**src/rtl/ram_pkg.sv**
```systemverilog
// ram_pkg: shared constants and types for the data-RAM arbiter slice.
//   RAM_ADDR_BITS / RAM_WIDTH : geometry of the 512x32 data RAM.
//   MAX_REQ                   : largest supported requester count.
//   IDX_W                     : width of a requester index / round-robin pointer.
//   arb_state_e               : arbiter FSM states.
package ram_pkg;
    localparam int RAM_ADDR_BITS = 9;
    localparam int RAM_WIDTH     = 32;
    localparam int MAX_REQ       = 4;
    localparam int IDX_W         = $clog2(MAX_REQ);

    typedef enum logic [0:0] {
        ARB_IDLE   = 1'b0,
        ARB_LOCKED = 1'b1
    } arb_state_e;
endpackage

```
**src/rtl/rr_grant.sv**
```systemverilog
// rr_grant: combinational round-robin priority picker.
//   req : request vector, one bit per requester.
//   ptr : index with highest priority; the scan goes upward from here and wraps.
//   gnt : one-hot grant (all zero when no request is set).
//   idx : encoded index of the granted requester (0 when none).
//   any : at least one request is set.
module rr_grant
    import ram_pkg::*;
#(
    parameter int N = 2
) (
    input  logic [N-1:0]     req,
    input  logic [IDX_W-1:0] ptr,
    output logic [N-1:0]     gnt,
    output logic [IDX_W-1:0] idx,
    output logic             any
);

    logic found;

    // Two passes give the wrapped scan order: first the requesters at or
    // above the pointer, then the ones below it.
    always_comb begin
        gnt   = '0;
        idx   = '0;
        found = 1'b0;
        for (int i = 0; i < N; i++) begin
            if (!found && req[i] && (IDX_W'(i) >= ptr)) begin
                gnt[i] = 1'b1;
                idx    = IDX_W'(i);
                found  = 1'b1;
            end
        end
        for (int i = 0; i < N; i++) begin
            if (!found && req[i]) begin
                gnt[i] = 1'b1;
                idx    = IDX_W'(i);
                found  = 1'b1;
            end
        end
        any = found;
    end

endmodule

```
**src/rtl/ram_arbiter.sv**
```systemverilog
// ram_arbiter: round-robin arbiter sharing one single-port RAM between
// NUM_REQ requesters, with an optional lock for back-to-back ownership.
//   clock, reset          : rising-edge clock, asynchronous active-high reset.
//   req_valid/req_ready   : per-requester request channel.
//   req_we/req_lock       : write flag; keep ownership after this transfer.
//   req_addr/req_wdata    : packed per-requester address / write data.
//   rsp_valid/rsp_rdata   : one-hot response strobe one cycle after a transfer;
//                           shared read data straight from the RAM.
//   ram_*                 : RAM port (registered read-first RAM).
//   dbg_state/dbg_rr_ptr  : FSM state and round-robin pointer for observation.
//
// Handshake: a transfer happens on a rising edge where req_valid[i] &&
// req_ready[i]. req_ready depends only on req_valid and internal state, never
// on another requester's ready. A requester must hold its addr/wdata/we/lock
// stable while valid && !ready. Responses cannot be back-pressured.
module ram_arbiter
    import ram_pkg::*;
#(
    parameter int NUM_REQ    = 2,
    parameter int ADDR_BITS  = RAM_ADDR_BITS,
    parameter int DATA_WIDTH = RAM_WIDTH
) (
    input  logic                          clock,
    input  logic                          reset,
    input  logic [NUM_REQ-1:0]            req_valid,
    output logic [NUM_REQ-1:0]            req_ready,
    input  logic [NUM_REQ-1:0]            req_we,
    input  logic [NUM_REQ-1:0]            req_lock,
    input  logic [NUM_REQ*ADDR_BITS-1:0]  req_addr,
    input  logic [NUM_REQ*DATA_WIDTH-1:0] req_wdata,
    output logic [NUM_REQ-1:0]            rsp_valid,
    output logic [DATA_WIDTH-1:0]         rsp_rdata,
    output logic                          ram_enable,
    output logic                          ram_we,
    output logic [ADDR_BITS-1:0]          ram_addr,
    output logic [DATA_WIDTH-1:0]         ram_wdata,
    input  logic [DATA_WIDTH-1:0]         ram_rdata,
    output arb_state_e                    dbg_state,
    output logic [IDX_W-1:0]              dbg_rr_ptr
);

    arb_state_e         state_q, state_d;
    logic [IDX_W-1:0]   rr_ptr_q, rr_ptr_d;
    logic [IDX_W-1:0]   owner_q, owner_d;
    logic [NUM_REQ-1:0] rsp_pend_q, rsp_pend_d;

    logic [NUM_REQ-1:0] pick_gnt;
    logic [IDX_W-1:0]   pick_idx;
    logic               pick_any;

    logic [NUM_REQ-1:0] owner_oh;
    logic [NUM_REQ-1:0] grant;
    logic [IDX_W-1:0]   g_idx;
    logic               g_lock;
    logic               xfer;

    rr_grant #(.N(NUM_REQ)) u_pick (
        .req (req_valid),
        .ptr (rr_ptr_q),
        .gnt (pick_gnt),
        .idx (pick_idx),
        .any (pick_any)
    );

    always_comb begin
        owner_oh   = '0;
        grant      = '0;
        g_idx      = '0;
        g_lock     = 1'b0;
        ram_we     = 1'b0;
        ram_addr   = '0;
        ram_wdata  = '0;
        state_d    = state_q;
        rr_ptr_d   = rr_ptr_q;
        owner_d    = owner_q;
        rsp_pend_d = '0;

        for (int i = 0; i < NUM_REQ; i++) begin
            owner_oh[i] = (owner_q == IDX_W'(i));
        end

        // While locked only the owner may be granted, whatever its priority.
        case (state_q)
            ARB_IDLE:   grant = pick_any ? pick_gnt : '0;
            ARB_LOCKED: grant = owner_oh & req_valid;
            default:    grant = '0;
        endcase
        // Ready is combinational, so it is forced off while reset is held.
        if (reset) begin
            grant = '0;
        end

        // Port mux: grant is one-hot or zero, so at most one slot drives.
        for (int i = 0; i < NUM_REQ; i++) begin
            if (grant[i]) begin
                g_idx     = IDX_W'(i);
                g_lock    = req_lock[i];
                ram_we    = req_we[i];
                ram_addr  = req_addr[i*ADDR_BITS +: ADDR_BITS];
                ram_wdata = req_wdata[i*DATA_WIDTH +: DATA_WIDTH];
            end
        end
        xfer = |grant;

        if (xfer) begin
            rsp_pend_d = grant;
            // Only the transfer taken from IDLE moves the pointer; later
            // transfers inside a lock leave it alone.
            if (state_q == ARB_IDLE) begin
                rr_ptr_d = (g_idx == IDX_W'(NUM_REQ - 1)) ? '0 : g_idx + IDX_W'(1);
            end
            if (g_lock) begin
                state_d = ARB_LOCKED;
                owner_d = g_idx;
            end else begin
                state_d = ARB_IDLE;
            end
        end
    end

    always_ff @(posedge clock or posedge reset) begin
        if (reset) begin
            state_q    <= ARB_IDLE;
            rr_ptr_q   <= '0;
            owner_q    <= '0;
            rsp_pend_q <= '0;
        end else begin
            state_q    <= state_d;
            rr_ptr_q   <= rr_ptr_d;
            owner_q    <= owner_d;
            rsp_pend_q <= rsp_pend_d;
        end
    end

    assign req_ready  = grant;
    assign ram_enable = xfer;
    assign rsp_valid  = rsp_pend_q;
    assign rsp_rdata  = ram_rdata;
    assign dbg_state  = state_q;
    assign dbg_rr_ptr = rr_ptr_q;

endmodule

```
**config.mk**
```make
export PLATFORM = ihp-sg13g2
export DESIGN_NAME = ram_arbiter
export DESIGN_NICKNAME = d
export VERILOG_FILES = /design/src/rtl/ram_pkg.sv /design/src/rtl/rr_grant.sv /design/src/rtl/ram_arbiter.sv
export SDC_FILE = /design/constraint.sdc
export NUM_CORES = 1
export LEC_CHECK = 0
export BUFFER_PORTS_ARGS = -buffer_cell sg13g2_buf_4
export CORE_MARGIN = 20
export CORE_UTILIZATION = 25
export DETAILED_ROUTE_END_ITERATION = 7
export PLACE_DENSITY = 0.82
export SLEW_MARGIN = 5
export SYNTH_ARGS = -nofsm -noshare
export SYNTH_HDL_FRONTEND = slang
export SYNTH_SLANG_ARGS = --single-unit
```
**constraint.sdc**
```tcl
create_clock -name clock -period 2.17 [get_ports clock]
set_clock_uncertainty 0.2 [all_clocks]
set_input_delay 0.217 -clock clock [delete_from_list [all_inputs] [get_ports clock]]
set_output_delay 0.217 -clock clock [all_outputs]
set_load 0.02 [all_outputs]
```
==> results of run 1 <==
## flip-flops by register name, summed over array words and instances (netlist names)
name / count
rsp_valid: 2
dbg_rr_ptr: 1
owner_q: 1
dbg_state: 1
## path summary, 6_finish.rpt
kind,slack [ns],from,endpoint
setup / recovery,0.40,dbg_state,ram_addr[3]
hold / removal,0.03,req_lock[0],owner_q[0]
setup reg to reg,0.84,dbg_state,dbg_state
hold reg to reg,0.11,owner_q[0],owner_q[0]
max in group asynchronous,1.59,reset,dbg_rr_ptr[0]
min in group asynchronous,0.16,reset,owner_q[0]
## routing by layer
metal	routed length [um]	vias up
Metal1	-	701
Metal2	4070	573
Metal3	3090	42
Metal4	181	0
Metal5	0	-
## area by class of cell
class                   instances  area, um^2
tie cells                       1        7.26
clock inverters                 1        5.44
repair buffers                157        2140
clock buffers                   3        43.5
flip-flops and latches          5         245
fillers                       322        2220
multi-input cells              56         597
inverters                      46         250
## synthesized netlist by cell type
| master | count |
|---|---|
| sg13g2_nand2b_1 | 1 |
| sg13g2_nor2b_1 | 2 |
| sg13g2_buf_1 | 34 |
| sg13g2_a221oi_1 | 1 |
| sg13g2_a22oi_1 | 44 |
| sg13g2_nand3b_1 | 1 |
| sg13g2_or2_1 | 1 |
| sg13g2_o21ai_1 | 1 |
| sg13g2_a21oi_1 | 2 |
| sg13g2_dfrbpq_1 | 5 |
| sg13g2_and3_1 | 1 |
| sg13g2_buf_8 | 3 |
| sg13g2_tielo | 1 |
| sg13g2_nand2_1 | 2 |
| sg13g2_buf_4 | 2 |
| sg13g2_buf_2 | 4 |
| sg13g2_inv_1 | 46 |
## cell families (layout without fill, tap and decap cells)
| group | Yosys count | count (layout) | share of synthesized area, % |
|---|---|---|---|
| AO/OA/AOI/OAI | 48 | 48 | 35.1 |
| buffers and inverters | 89 | 207 | 42.8 |
| flip-flops | 5 | 5 | 16.5 |
| other | 1 | 1 | 0.490 |
| AND/OR/NAND/NOR | 8 | 8 | 5.15 |
## stage by stage
| step | cell area, um^2 | util [%] | worst slack [ns] | std cells | hold slack (ns) |
|---|---|---|---|---|---|
| 3_3_place_gp | 3240 | 58.8 | 0.505 | 265 | 0.0964 |
| 2_1_floorplan | 1480 | - | 0.839 | 151 | 0.0756 |
| 3_5_place_dp | 3240 | 58.8 | 0.511 | 265 | 0.102 |
| 6_report | 3290 | 59.7 | 0.396 | 269 | 0.0254 |
| 4_1_cts | 3290 | 59.7 | 0.390 | 269 | 0.0230 |
| 5_1_grt | 3290 | 59.7 | 0.247 | 269 | 0.0220 |
## power groups by stage
stage	logic, W	clock network [W]	registers (W)
floorplan	0.000302	0	0.000199
global placement	0.000606	0	0.000188
detailed placement	0.000613	0	0.000191
CTS	0.000615	0.0000785	0.000190
global route	0.000655	0.0000840	0.000195
finish	0.000608	0.0000768	0.000190
==> results by stage, run 1 <==
Logic synthesis:
- sg13g2_a22oi_1 takes more of the synthesized area than any other cell.
- The post-synthesis sequential element count is 5.
- The average instance in the mapped netlist occupies 9.82 um^2.
- The post-synth net total is around 270.
- The synthesized netlist occupies a cell area of about 1500 um^2.
- The chip area in the Yosys report is ~1500 um^2.
- The area share of the largest cell type after synthesis is 32.2%.
- The share of the Yosys chip area taken by registers is 16.5%.
- For this run, the number of Yosys warnings is 1.
- By area the synthesized netlist is led by sg13g2_a22oi_1, sg13g2_inv_1, sg13g2_buf_1.
- The number of distinct library cell variants in the gate-level netlist after synthesis is 17.
- The cell count after synthesis is 151.

Global route:
- The via count of the first global-routing pass is about 1400.
- The global routing stage identified its most utilized layer as Metal2.
- For this run, global-route usage on Metal4 was measured as less than 1%.
- For this run, global-route usage on Metal2 was measured as 18.4%.
- The Metal3 track utilization from global routing is 10.5%.
- Entering global routing, the biggest net connects 9 pins.
- The overall track demand over capacity in global routing is under 10%.
- The number of antenna violations at the first check in global routing is 0.
- The total global routing overflow is 0.
- The global-route wire length before repair is 10600 um.

Setup path:
- The gate family responsible for the most delay along the worst path is buffers and inverters.
- Among the stages of the critical path, the cell type that occurs most often is sg13g2_buf_1.
- Walking the worst path, the cells encountered are nor2b_1, a221oi_1, buf_1, buf_1, a22oi_1, inv_1, buf_4.
- The number of cells on the worst reg-to-reg path is 6.
- In this design, the stage delay of the slowest critical-path cell is 0.25 ns.
- The depth of the critical timing path with buffers and inverters included is 7.
- For the worst setup path, the data required time is between 1.5 and 2 ns.
- The data arrival time of the worst path is 1.36 ns.
- The buffers plus inverters on the worst setup path is 4.
- The endpoint kind of the worst setup timing path is an output port.
- The highest fanout seen on the critical path is 8.
- The standard cell with the maximum stage delay on the critical path is sg13g2_a221oi_1.
- The worst setup path is of the reg -> out kind.
- The startpoint type of the worst setup path is a flip-flop.

Pwr:
- The combinational group share of total power is 69.5%.
- The worst-case vdd ir drop is about 0.0013 V.
- The clock network fraction of total power is 8.8%.
- The cell leakage power is ~170 nW.
- The post-layout total power is 0.000875 W.
- The portion of total power attributed to sequential cells is 21.7%.
- Dividing total power by cell area gives a power density of 266 nW/um^2.
- The internal portion of the total power is approximately 0.00054 W.
- The switching power is 0.000337 W.
- The switching power as a share of total power is 38.5%.

Timing:
- The highest achievable clock rate is between 500 and 600 MHz.
- The final hold violation count is 0.
- For the pin with the worst max-slew slack, the measured transition is 0.263 ns.
- Summed over all failing endpoints, the final setup total negative slack is 0 ns.
- Headroom to the max-slew limit came out at 89.5%.
- The time the final worst path needs with I/O delays and setup is roughly 1.8 ns.
- The final number of setup-violating endpoints is 0.
- Setup repair after global routing left no endpoint under its margin.
- The total count of max-transition violations in the final report is 0.
- The post-route fraction of the period consumed by the critical path is between 80% and 90%.
- The number of max-fanout violations in the final report is 0.

Clocking:
- The number of buffers inserted during clock tree synthesis is 3.
- The number of gates resized after CTS was 0.
- Buffers inserted to repair hold after CTS numbered 0.
- The clock input transition at the sequential cells of the worst setup and hold paths is 0.03 ns.
- The count of buffers added by post-CTS timing repair for setup is 0.
- TritonCTS built the clock tree.
- The root buffer cell chosen for the clock tree is sg13g2_buf_4.
- The TritonCTS sink count is 5.
- The later pin in the worst-skew pair is clocked with a latency of 0.16 ns.
- The number of levels in the clock H-tree is 1.
- The deepest clock path buffer count is 2.

Route:
- The number of vias per cell is between 4 and 5.
- The sum of routed wire length over all layers is approximately 7300 um.
- The final route contains 1316 vias.
- The detailed router finished its first iteration with 69 violations.
- The remaining design rule violation count is 0.
- After detailed routing, the average wire length per cell comes to approximately 27 um.
- The count of TritonRoute iterations in the first routing pass is 4.
- The number of routed nets with antenna violations is 0.

Floorplan:
- During tapcell insertion the tool placed 0 well taps.
- The area of the die is 13700 um^2.
- The area of the core is around 5500 um^2.
- 204 I/O pins were placed.
- The cell row count is 19.
- The horizontal die dimension is 117 um.
- From bottom edge to top edge, the die measures 117 um.
- Once the floorplan was initialized, standard cells occupied 26.9% of the core.

Place:
- Buffers placed on the I/O ports in this run total between 100 and 150.
- Detailed placement ended at an HPWL of 6790 um.
- At the end of routability-driven placement, the weighted congestion stood at 0.589.

Job:
- The number of max-cap violations is 0.

Status:
- The run finished with clean final reports.

Final layout:
- The most common cell after layout, fill and taps aside is sg13g2_buf_4.
- In the layout the commonest cells are sg13g2_buf_4, sg13g2_inv_1, sg13g2_a22oi_1.
- Cells with a size suffix above 1 make up 53.2% of the layout.
- Relative to the synthesized area, the layout overhead comes to 122%.
- The final-stage net count is around 390.
- 0 antenna diodes ended up in the layout.

Hold path:
- The worst hold path stage count is 2.
- The classification of the worst-slack hold path is in -> reg.
Note: power is estimated with default switching activity, not from simulation.
==> run 2: changes to the inputs <==
==> constraint.sdc (replaced) <==
create_clock -name clock -period 1.8 [get_ports clock]
set_clock_uncertainty 0.2 [all_clocks]
set_input_delay 0.18 -clock clock [delete_from_list [all_inputs] [get_ports clock]]
set_output_delay 0.18 -clock clock [all_outputs]
set_load 0.02 [all_outputs]
==> run 2 against run 1 <==
  * Routed wire length rose by 0.67%
  * Clock power rose by 18%
  * First-iteration DRC count fell by 36%
  * Global-route usage rose by 0.16 points
  * Utilization rose by 0.95 points
  * Highest routed layer unchanged
  * Worst hold slack improved by 0.022 ns
  * Final cell count rose by 1.9%
  * Die area did not move
  * Non-clock buffer count rose by 5
  * Setup slack got worse by 0.21 ns
  * Flip-flop and latch count did not move
  * Total power rose by 22%
==> results by stage, run 2 (synthesis gave the netlist of run 1 again) <==
Status:
- The flow ran to the end, and the final reports show no timing, DRC or antenna violations.

Clocking:
- The TritonCTS sink count is 5 (unchanged).
- The TritonCTS clock tree is built.
- The deepest clock path buffer count is 2 (unchanged).
- The CTS root buffer is sg13g2_buf_4.
- The clock input transition at the sequential cells of the worst setup and hold paths is 0.03 ns (about the same).
- The clock insertion delay at the later pin of the skew report is 0.16 ns (about the same).
- The number of buffers inserted during clock tree synthesis is 3 (unchanged).
- The count of buffers added by post-CTS timing repair for setup is 0 (unchanged).
- The number of levels in the clock H-tree is 1 (unchanged).
- The quantity of gates resized following cts came to 0 (unchanged).

Floorplan:
- The initial standard-cell utilization of the core came to 26.9% (unchanged).
- The area of the core is 5520 um^2 (unchanged).
- The area of the die came to 13700 um^2 (unchanged).
- The tapcell count is 0 (unchanged).
- The vertical die dimension is 117 um (unchanged).
- The horizontal die dimension is 117 um (unchanged).
- The cell row count is 19 (unchanged).
- The number of top-level design ports is 204 (unchanged).

Setup path:
- The depth of the critical timing path with buffers and inverters included is 7 (unchanged).
- The most common cell type on the critical path is sg13g2_buf_1.
- The highest fanout seen on the critical path is 8 (unchanged).
- The number of cells on the worst reg-to-reg path is 7 (+1).
- The data arrival time of the worst path came to 1.23 ns (-0.13 ns).
- The standard cell with the maximum stage delay on the critical path is sg13g2_dfrbpq_1.
- The critical path goes through nor2b_1, a221oi_1, buf_1, buf_1, a22oi_1, inv_1, buf_4.
- The gate family responsible for the most delay along the worst path is buffers and inverters.
- The critical path class is reg -> out.
- The buffers plus inverters on the worst setup path was 4 (unchanged).
- STA classifies the critical path endpoint as an output port.
- The required time of the worst setup path was 1.42 ns (-0.33 ns).
- The biggest cell delay along the critical path is 0.23 ns (-0.02 ns).
- The startpoint type of the worst setup path is a flip-flop.

Hold path:
- The worst hold path belongs to the class in -> reg.
- The worst hold path stage count is 3 (+1).

Timing:
- The total count of max-transition violations in the final report is 0 (unchanged).
- The worst hold slack after final layout was 0.0478 ns (+0.0223 ns).
- The worst-margin pin slew came to 0.152 ns (-0.110 ns).
- Setup repair after global routing left no endpoint under its margin.
- The post-route worst setup slack is 0.191 ns (-0.205 ns).
- The final number of setup-violating endpoints is 0 (unchanged).
- The final hold violation count is 0 (unchanged).
- The time the final worst path needs with I/O delays and setup is roughly 1.6 ns.
- The setup total negative slack is 0 ns (unchanged).
- The highest achievable clock rate is a little over 600 MHz.
- The worst path uses about nine tenths of the clock period.
- The headroom to the max-slew limit is 93.9% (+4.4 points).
- The number of max-fanout violations in the final report is 0 (unchanged).

Global route:
- The global-route wire length before repair is 10700 um (+1.4%).
- The total global routing overflow is 0 (unchanged).
- The largest net degree at the start of global routing is 9 (unchanged).
- The overall track demand over capacity in global routing is 7.24% (+0.16 points).
- The number of antenna violations at the first check in global routing is 0 (unchanged).
- The via count of the first global-routing pass is 1388 (-0.29%).

Route:
- The via count is 1284 (-2.4%).
- The count of TritonRoute iterations in the first routing pass is 4 (unchanged).
- The number of design-rule violations left by the first detailed-router iteration is 44 (-36%).
- The wire length the detailed router placed on Metal2 is 4220 um (+3.7%).
- The wire length on Metal3 is 3050 um (-1.3%).
- The per-cell routed wire length was 27.0 um (-1.2%).
- The sum of Metal4 wire segment lengths after detailed routing is 116 um (-36%).
- The sum of routed wire length over all layers is 7390 um (+0.67%).
- The number of vias per cell was 4.69 (-4.2%).
- The number of routed nets with antenna violations came to 0 (unchanged).
- The remaining design rule violation count is 0 (unchanged).
- Routed signal wires occupy layers up through Metal4.

Pwr:
- The cell area power density is 319 nW/um^2 (+20%).
- The cell leakage power is 170 nW (-2.1%).
- The worst-case vdd ir drop came to 0.00296 V (+130%).

Place:
- The weighted congestion reported at the end of routability-driven placement is 0.589 (-0.10%).
- The placed wire-length estimate after detailed placement is 6890 um (+1.5%).
- The count of buffers inserted at the top-level ports came to 138 (unchanged).
- The pre-CTS worst setup slack came to 0.305 ns (-0.206 ns).

Final layout:
- The final-stage net count is 397 (+1.3%).
- The library cells used most frequently in the layout, excluding fill and tap cells, are sg13g2_buf_4, sg13g2_inv_1, sg13g2_a22oi_1.
- The number of fill cells is 325 (+0.93%).
- The flip-flop count of the largest register, all copies and words added is 2 (unchanged).
- Leaving out fill and tap cells, the most frequent cell in the layout is sg13g2_buf_4.
- From synthesis to final layout, the design area changed by 126%.
- The antenna cell count was 0 (unchanged).
- The share of cells above drive strength 1 was 51.8% (-1.3 points).
- The end-of-flow core utilization is 60.7% (+0.95 points).

Job:
- The number of max-cap violations is 0 (unchanged).
==> run 2: through the flow <==
| step | cell area [um^2] | power (W) | cells |
|---|---|---|---|
| 3_3_place_gp | 3260 | 0.000963 | 268 |
| 4_1_cts | 3350 | 0.00108 | 274 |
| 3_5_place_dp | 3260 | 0.000970 | 268 |
| 2_1_floorplan | 1480 | 0.000605 | 151 |
| 6_report | 3350 | 0.00107 | 274 |
| 5_1_grt | 3350 | 0.00115 | 274 |
==> run 2: report_power, final <==
part	switching (W)	total, W	internal [W]
combinational	0.000353	0.000749	0.000395
sequential	0.0000230	0.000229	0.000206
clock	0.0000282	0.0000906	0.0000622
==> run 2: layer usage <==
layer   track usage (%)  up-vias
Metal3             10.6       30
Metal5                0        -
Metal2             19.0      542
Metal4            0.482        0
Metal1                -      712
==> run 2: path summary, 6_finish.rpt <==
| check | slack (ns) | endpoint | from |
|---|---|---|---|
| max | 0.19 | ram_wdata[21] | dbg_state |
| min | 0.05 | dbg_state | req_lock[1] |
| min reg2reg | 0.14 | dbg_rr_ptr[0] | dbg_rr_ptr[0] |
| max reg2reg | 0.20 | owner_q[0] | dbg_state |
| min in group asynchronous | 0.12 | dbg_rr_ptr[0] | reset |
| max in group asynchronous | 1.26 | rsp_valid[1] | reset |
==> run 2: worst reg2reg max path, stage by stage, from the launching register on <==
cell,delay [ns]
sg13g2_dfrbpq_1,0.23
sg13g2_nor2b_1,0.05
sg13g2_a221oi_1,0.16
sg13g2_buf_1,0.18
sg13g2_buf_1,0.13
sg13g2_nand2_1,0.06
sg13g2_a22oi_1,0.08
sg13g2_dlygate4sd3_1,0.38
==> run 2: layout make-up <==
cell class	count	area, um^2	area share, %
multi-input combinational	56	597	17.8
sequential	5	245	7.32
inverter	46	250	7.48
clock inverter	1	5.44	0.163
tie	1	7.26	0.217
timing repair buffer	162	2200	65.7
clock buffer	3	43.5	1.30
==> run 2: repair_timing <==
| action | 4_1_cts | 5_1_grt |
|---|---|---|
| setup endpoints to repair | 0 | 0 |
| endpoints found under the hold margin | 1 | 0 |
| hold buffers | 2 | 0 |
==> run 3: changes to the inputs <==
--- a/config.mk
+++ b/config.mk
@@ -9,6 +9,7 @@
 export CORE_MARGIN = 20
 export CORE_UTILIZATION = 25
 export DETAILED_ROUTE_END_ITERATION = 7
+export GPL_TIMING_DRIVEN = 0
 export PLACE_DENSITY = 0.82
 export SLEW_MARGIN = 5
 export SYNTH_ARGS = -nofsm -noshare
==> run 3 against run 2 <==
  * Routed wire length rose by 30%
  * Worst hold slack lost 0.046 ns
  * Die area did not move
  * Clock-buffer cell count did not move
  * Sequential share of layout area down 1.3 points
  * Critical path type unchanged
  * Critical endpoint is now ram_wdata[0]
==> results by stage, run 3 (synthesis gave the netlist of run 1 again) <==
Route:
- The wire length on Metal3 is 4680 um (+53%).
- The sum of routed wire length over all layers came to 9590 um (+30%).
- The number of vias per cell is 4.44 (-5.2%).
- The number of design-rule violations left by the first detailed-router iteration came to 48 (+9.1%).
- The remaining design rule violation count came to 0 (unchanged).
- The count of TritonRoute iterations in the first routing pass is 4 (unchanged).
- The per-cell routed wire length is 28.5 um (+5.5%).
- The via count is 1497 (+17%).
- The number of routed nets with antenna violations came to 0 (unchanged).
- The wire length the detailed router placed on Metal2 came to 4870 um (+15%).
- The sum of Metal4 wire segment lengths after detailed routing is 33 um (-72%).

Timing:
- The headroom to the max-slew limit is 92.8% (-1.1 points).
- The final hold violation count is 0 (unchanged).
- The total count of max-transition violations in the final report is 0 (unchanged).
- The setup total negative slack came to 0 ns (unchanged).
- The number of max-fanout violations in the final report is 0 (unchanged).
- The final number of setup-violating endpoints is 0 (unchanged).
- The worst-margin pin slew is 0.180 ns (+0.0280 ns).
- The highest achievable clock rate is 595 MHz (-4.2%).
- Setup repair after global routing left no endpoint under its margin.
- The time the final worst path needs with I/O delays and setup came to 1.68 ns (+0.0713 ns).
- The post-route fraction of the period consumed by the critical path came to 93.3% (+4.0 points).

Place:
- The placed wire-length estimate after detailed placement is 9040 um (+31%).
- The post-detailed-placement cell area is 4020 um^2 (+23%).
- The cell total after placement is 331 (+24%).
- The count of buffers inserted at the top-level ports is 170 (+23%).
- The weighted congestion reported at the end of routability-driven placement was 0.678 (+15%).

Setup path:
- The gate family responsible for the most delay along the worst path is buffers and inverters.
- The most common cell type on the critical path is sg13g2_buf_4.
- The largest individual stage delay along the critical path comes from the cell sg13g2_dfrbpq_2.
- The required time of the worst setup path is 1.42 ns (about the same).
- The biggest cell delay along the critical path is 0.21 ns (-0.02 ns).
- The buffers plus inverters on the worst setup path was 6 (+2).
- Following the worst setup path forward leads to its endpoint at ram_wdata[0].
- The endpoint identified for the worst register-to-register timing path is owner_q[0].
- The signal on the critical path passes through nor2b_1, a221oi_1, buf_4, buf_4, buf_8, buf_2, a22oi_1, inv_1, buf_4.
- The endpoint kind of the worst setup timing path is an output port.
- The startpoint of the worst register-to-register path is dbg_state.
- The highest fanout seen on the critical path is 8 (unchanged).
- The depth of the critical timing path with buffers and inverters included is 9 (+2).
- The worst setup slack for register-to-register paths came to 0.56 ns (+0.36 ns).
- The number of cells on the worst reg-to-reg path is 7 (unchanged).
- The critical path class is reg -> out.
- The data arrival time of the worst path came to 1.30 ns (+0.07 ns).
- The most critical setup path has its startpoint at dbg_state.
- The startpoint type of the worst setup path is a flip-flop.

Global route:
- The number of antenna violations at the first check in global routing was 0 (unchanged).
- The via count of the first global-routing pass was 1602 (+15%).
- The global-route wire length before repair came to 13100 um (+22%).
- The overall track demand over capacity in global routing is 9.20% (+2.0 points).
- The largest net degree at the start of global routing is 9 (unchanged).
- The total global routing overflow is 0 (unchanged).

Floorplan:
- The area of the core is 5520 um^2 (unchanged).
- The tapcell count came to 0 (unchanged).
- The area of the die was 13700 um^2 (unchanged).
- The initial standard-cell utilization of the core is 26.9% (unchanged).
- The vertical die dimension was 117 um (unchanged).
- The number of top-level design ports is 204 (unchanged).
- The horizontal die dimension is 117 um (unchanged).
- The cell row count was 19 (unchanged).

Pwr:
- The worst-case vdd ir drop is 0.00342 V (+15%).
- The cell area power density is 288 nW/um^2 (-9.9%).
- The cell leakage power is 137 nW (-20%).

Final layout:
- The area growth from synthesis to layout is 178%.
- The number of standard cells in the final layout excluding fillers was 337 (+23%).
- The end-of-flow core utilization is 74.7% (+14 points).
- The antenna cell count is 0 (unchanged).
- The combined flip-flop and latch cell area came to 249 um^2 (+1.5%).
- In the layout the commonest cells are sg13g2_buf_4, sg13g2_inv_1, sg13g2_a22oi_1.
- The cell area after layout is 4120 um^2 (+23%).
- The most common cell after layout, fill and taps aside is sg13g2_buf_4.
- The combined area of the multi-input logic cells is 597 um^2 (unchanged).
- The number of fill cells is 276 (-15%).
- The final-stage net count is 460 (+16%).
- The share of cells above drive strength 1 is 57.3% (+5.4 points).
- The flip-flop count of the largest register, all copies and words added is 2 (unchanged).

Clocking:
- The clock input transition at the sequential cells of the worst setup and hold paths is 0.03 ns (about the same).
- The clock insertion delay at the later pin of the skew report is 0.16 ns (about the same).
- The TritonCTS sink count is 5 (unchanged).
- The deepest clock path buffer count is 2 (unchanged).
- The number of buffers inserted during clock tree synthesis is 3 (unchanged).
- The TritonCTS clock tree is built.
- The number of levels in the clock H-tree is 1 (unchanged).
- The CTS root buffer is sg13g2_buf_4.

Hold path:
- The classification of the worst-slack hold path is in -> reg.

Job:
- The number of max-cap violations is 0 (unchanged).

Status:
- The flow ran to the end, and the final reports show no timing, DRC or antenna violations.
## run 3: layout make-up
class / instances / share of cell area (%)
flip-flops and latches: 5 / 6.03
clock buffers: 3 / 1.06
multi-input cells: 56 / 14.5
inverters: 46 / 6.08
plain buffers: 43 / 9.29
repair buffers: 182 / 62.7
clock inverters: 1 / 0.132
tie cells: 1 / 0.176
## run 3: power by group
part | total, W | internal [W] | switching (W)
registers | 0.000232 | 0.000210 | 0.0000220
logic | 0.000863 | 0.000462 | 0.000401
clock network | 0.0000912 | 0.0000622 | 0.0000289
total | 0.00119 | 0.000735 | 0.000451
## run 3: worst min path at each step
stage                startpoint         end  slack, ns  depth (start not counted)
floorplan           req_lock[0]  owner_q[0]       0.06                          1
global placement     owner_q[0]  owner_q[0]       0.10                          2
detailed placement   owner_q[0]  owner_q[0]       0.11                          2
CTS                 req_lock[1]  owner_q[0]      0.004                          3
global route        req_lock[1]  owner_q[0]       0.01                          3
finish              req_lock[1]  owner_q[0]      0.002                          3
## run 3: per-stage QoR
stage | hold WS [ns] | worst slack (ns) | total power [W]
finish | 0.00222 | 0.120 | 0.00119
global route | 0.0103 | 0.000138 | 0.00126
CTS | 0.00387 | 0.0175 | 0.00118
detailed placement | 0.105 | 0.00575 | 0.00108
global placement | 0.100 | 0.400 | 0.00105
floorplan | 0.0587 | 0.506 | 0.000605
## run 3: timing repair
item / 4_1_cts / 5_1_grt
setup buffers: 0 / 1
setup endpoints to repair: 16 / 23
hold endpoints to repair: 1 / 0
hold buffers: 1 / 0
gates resized for setup: 3 / 8
pin swaps: 0 / 1
## run 3: worst min-delay path, delay by kind of cell
| kind | cells | cell delay, ns |
|---|---|---|
| buffers and inverters | 1 | 0.06 |
| AOI/OAI and AO/OA | 1 | 0.05 |
| and+or+nand+nor | 1 | 0.03 |
## run 3: routing by layer
layer | GRT usage [%] | vias to the layer above | part of all wire (%)
Metal5 | 0 | - | 0
Metal4 | 0 | 0 | 0.34
Metal3 | 16.1 | 10 | 49
Metal2 | 21.3 | 652 | 51
Metal1 | - | 835 | -
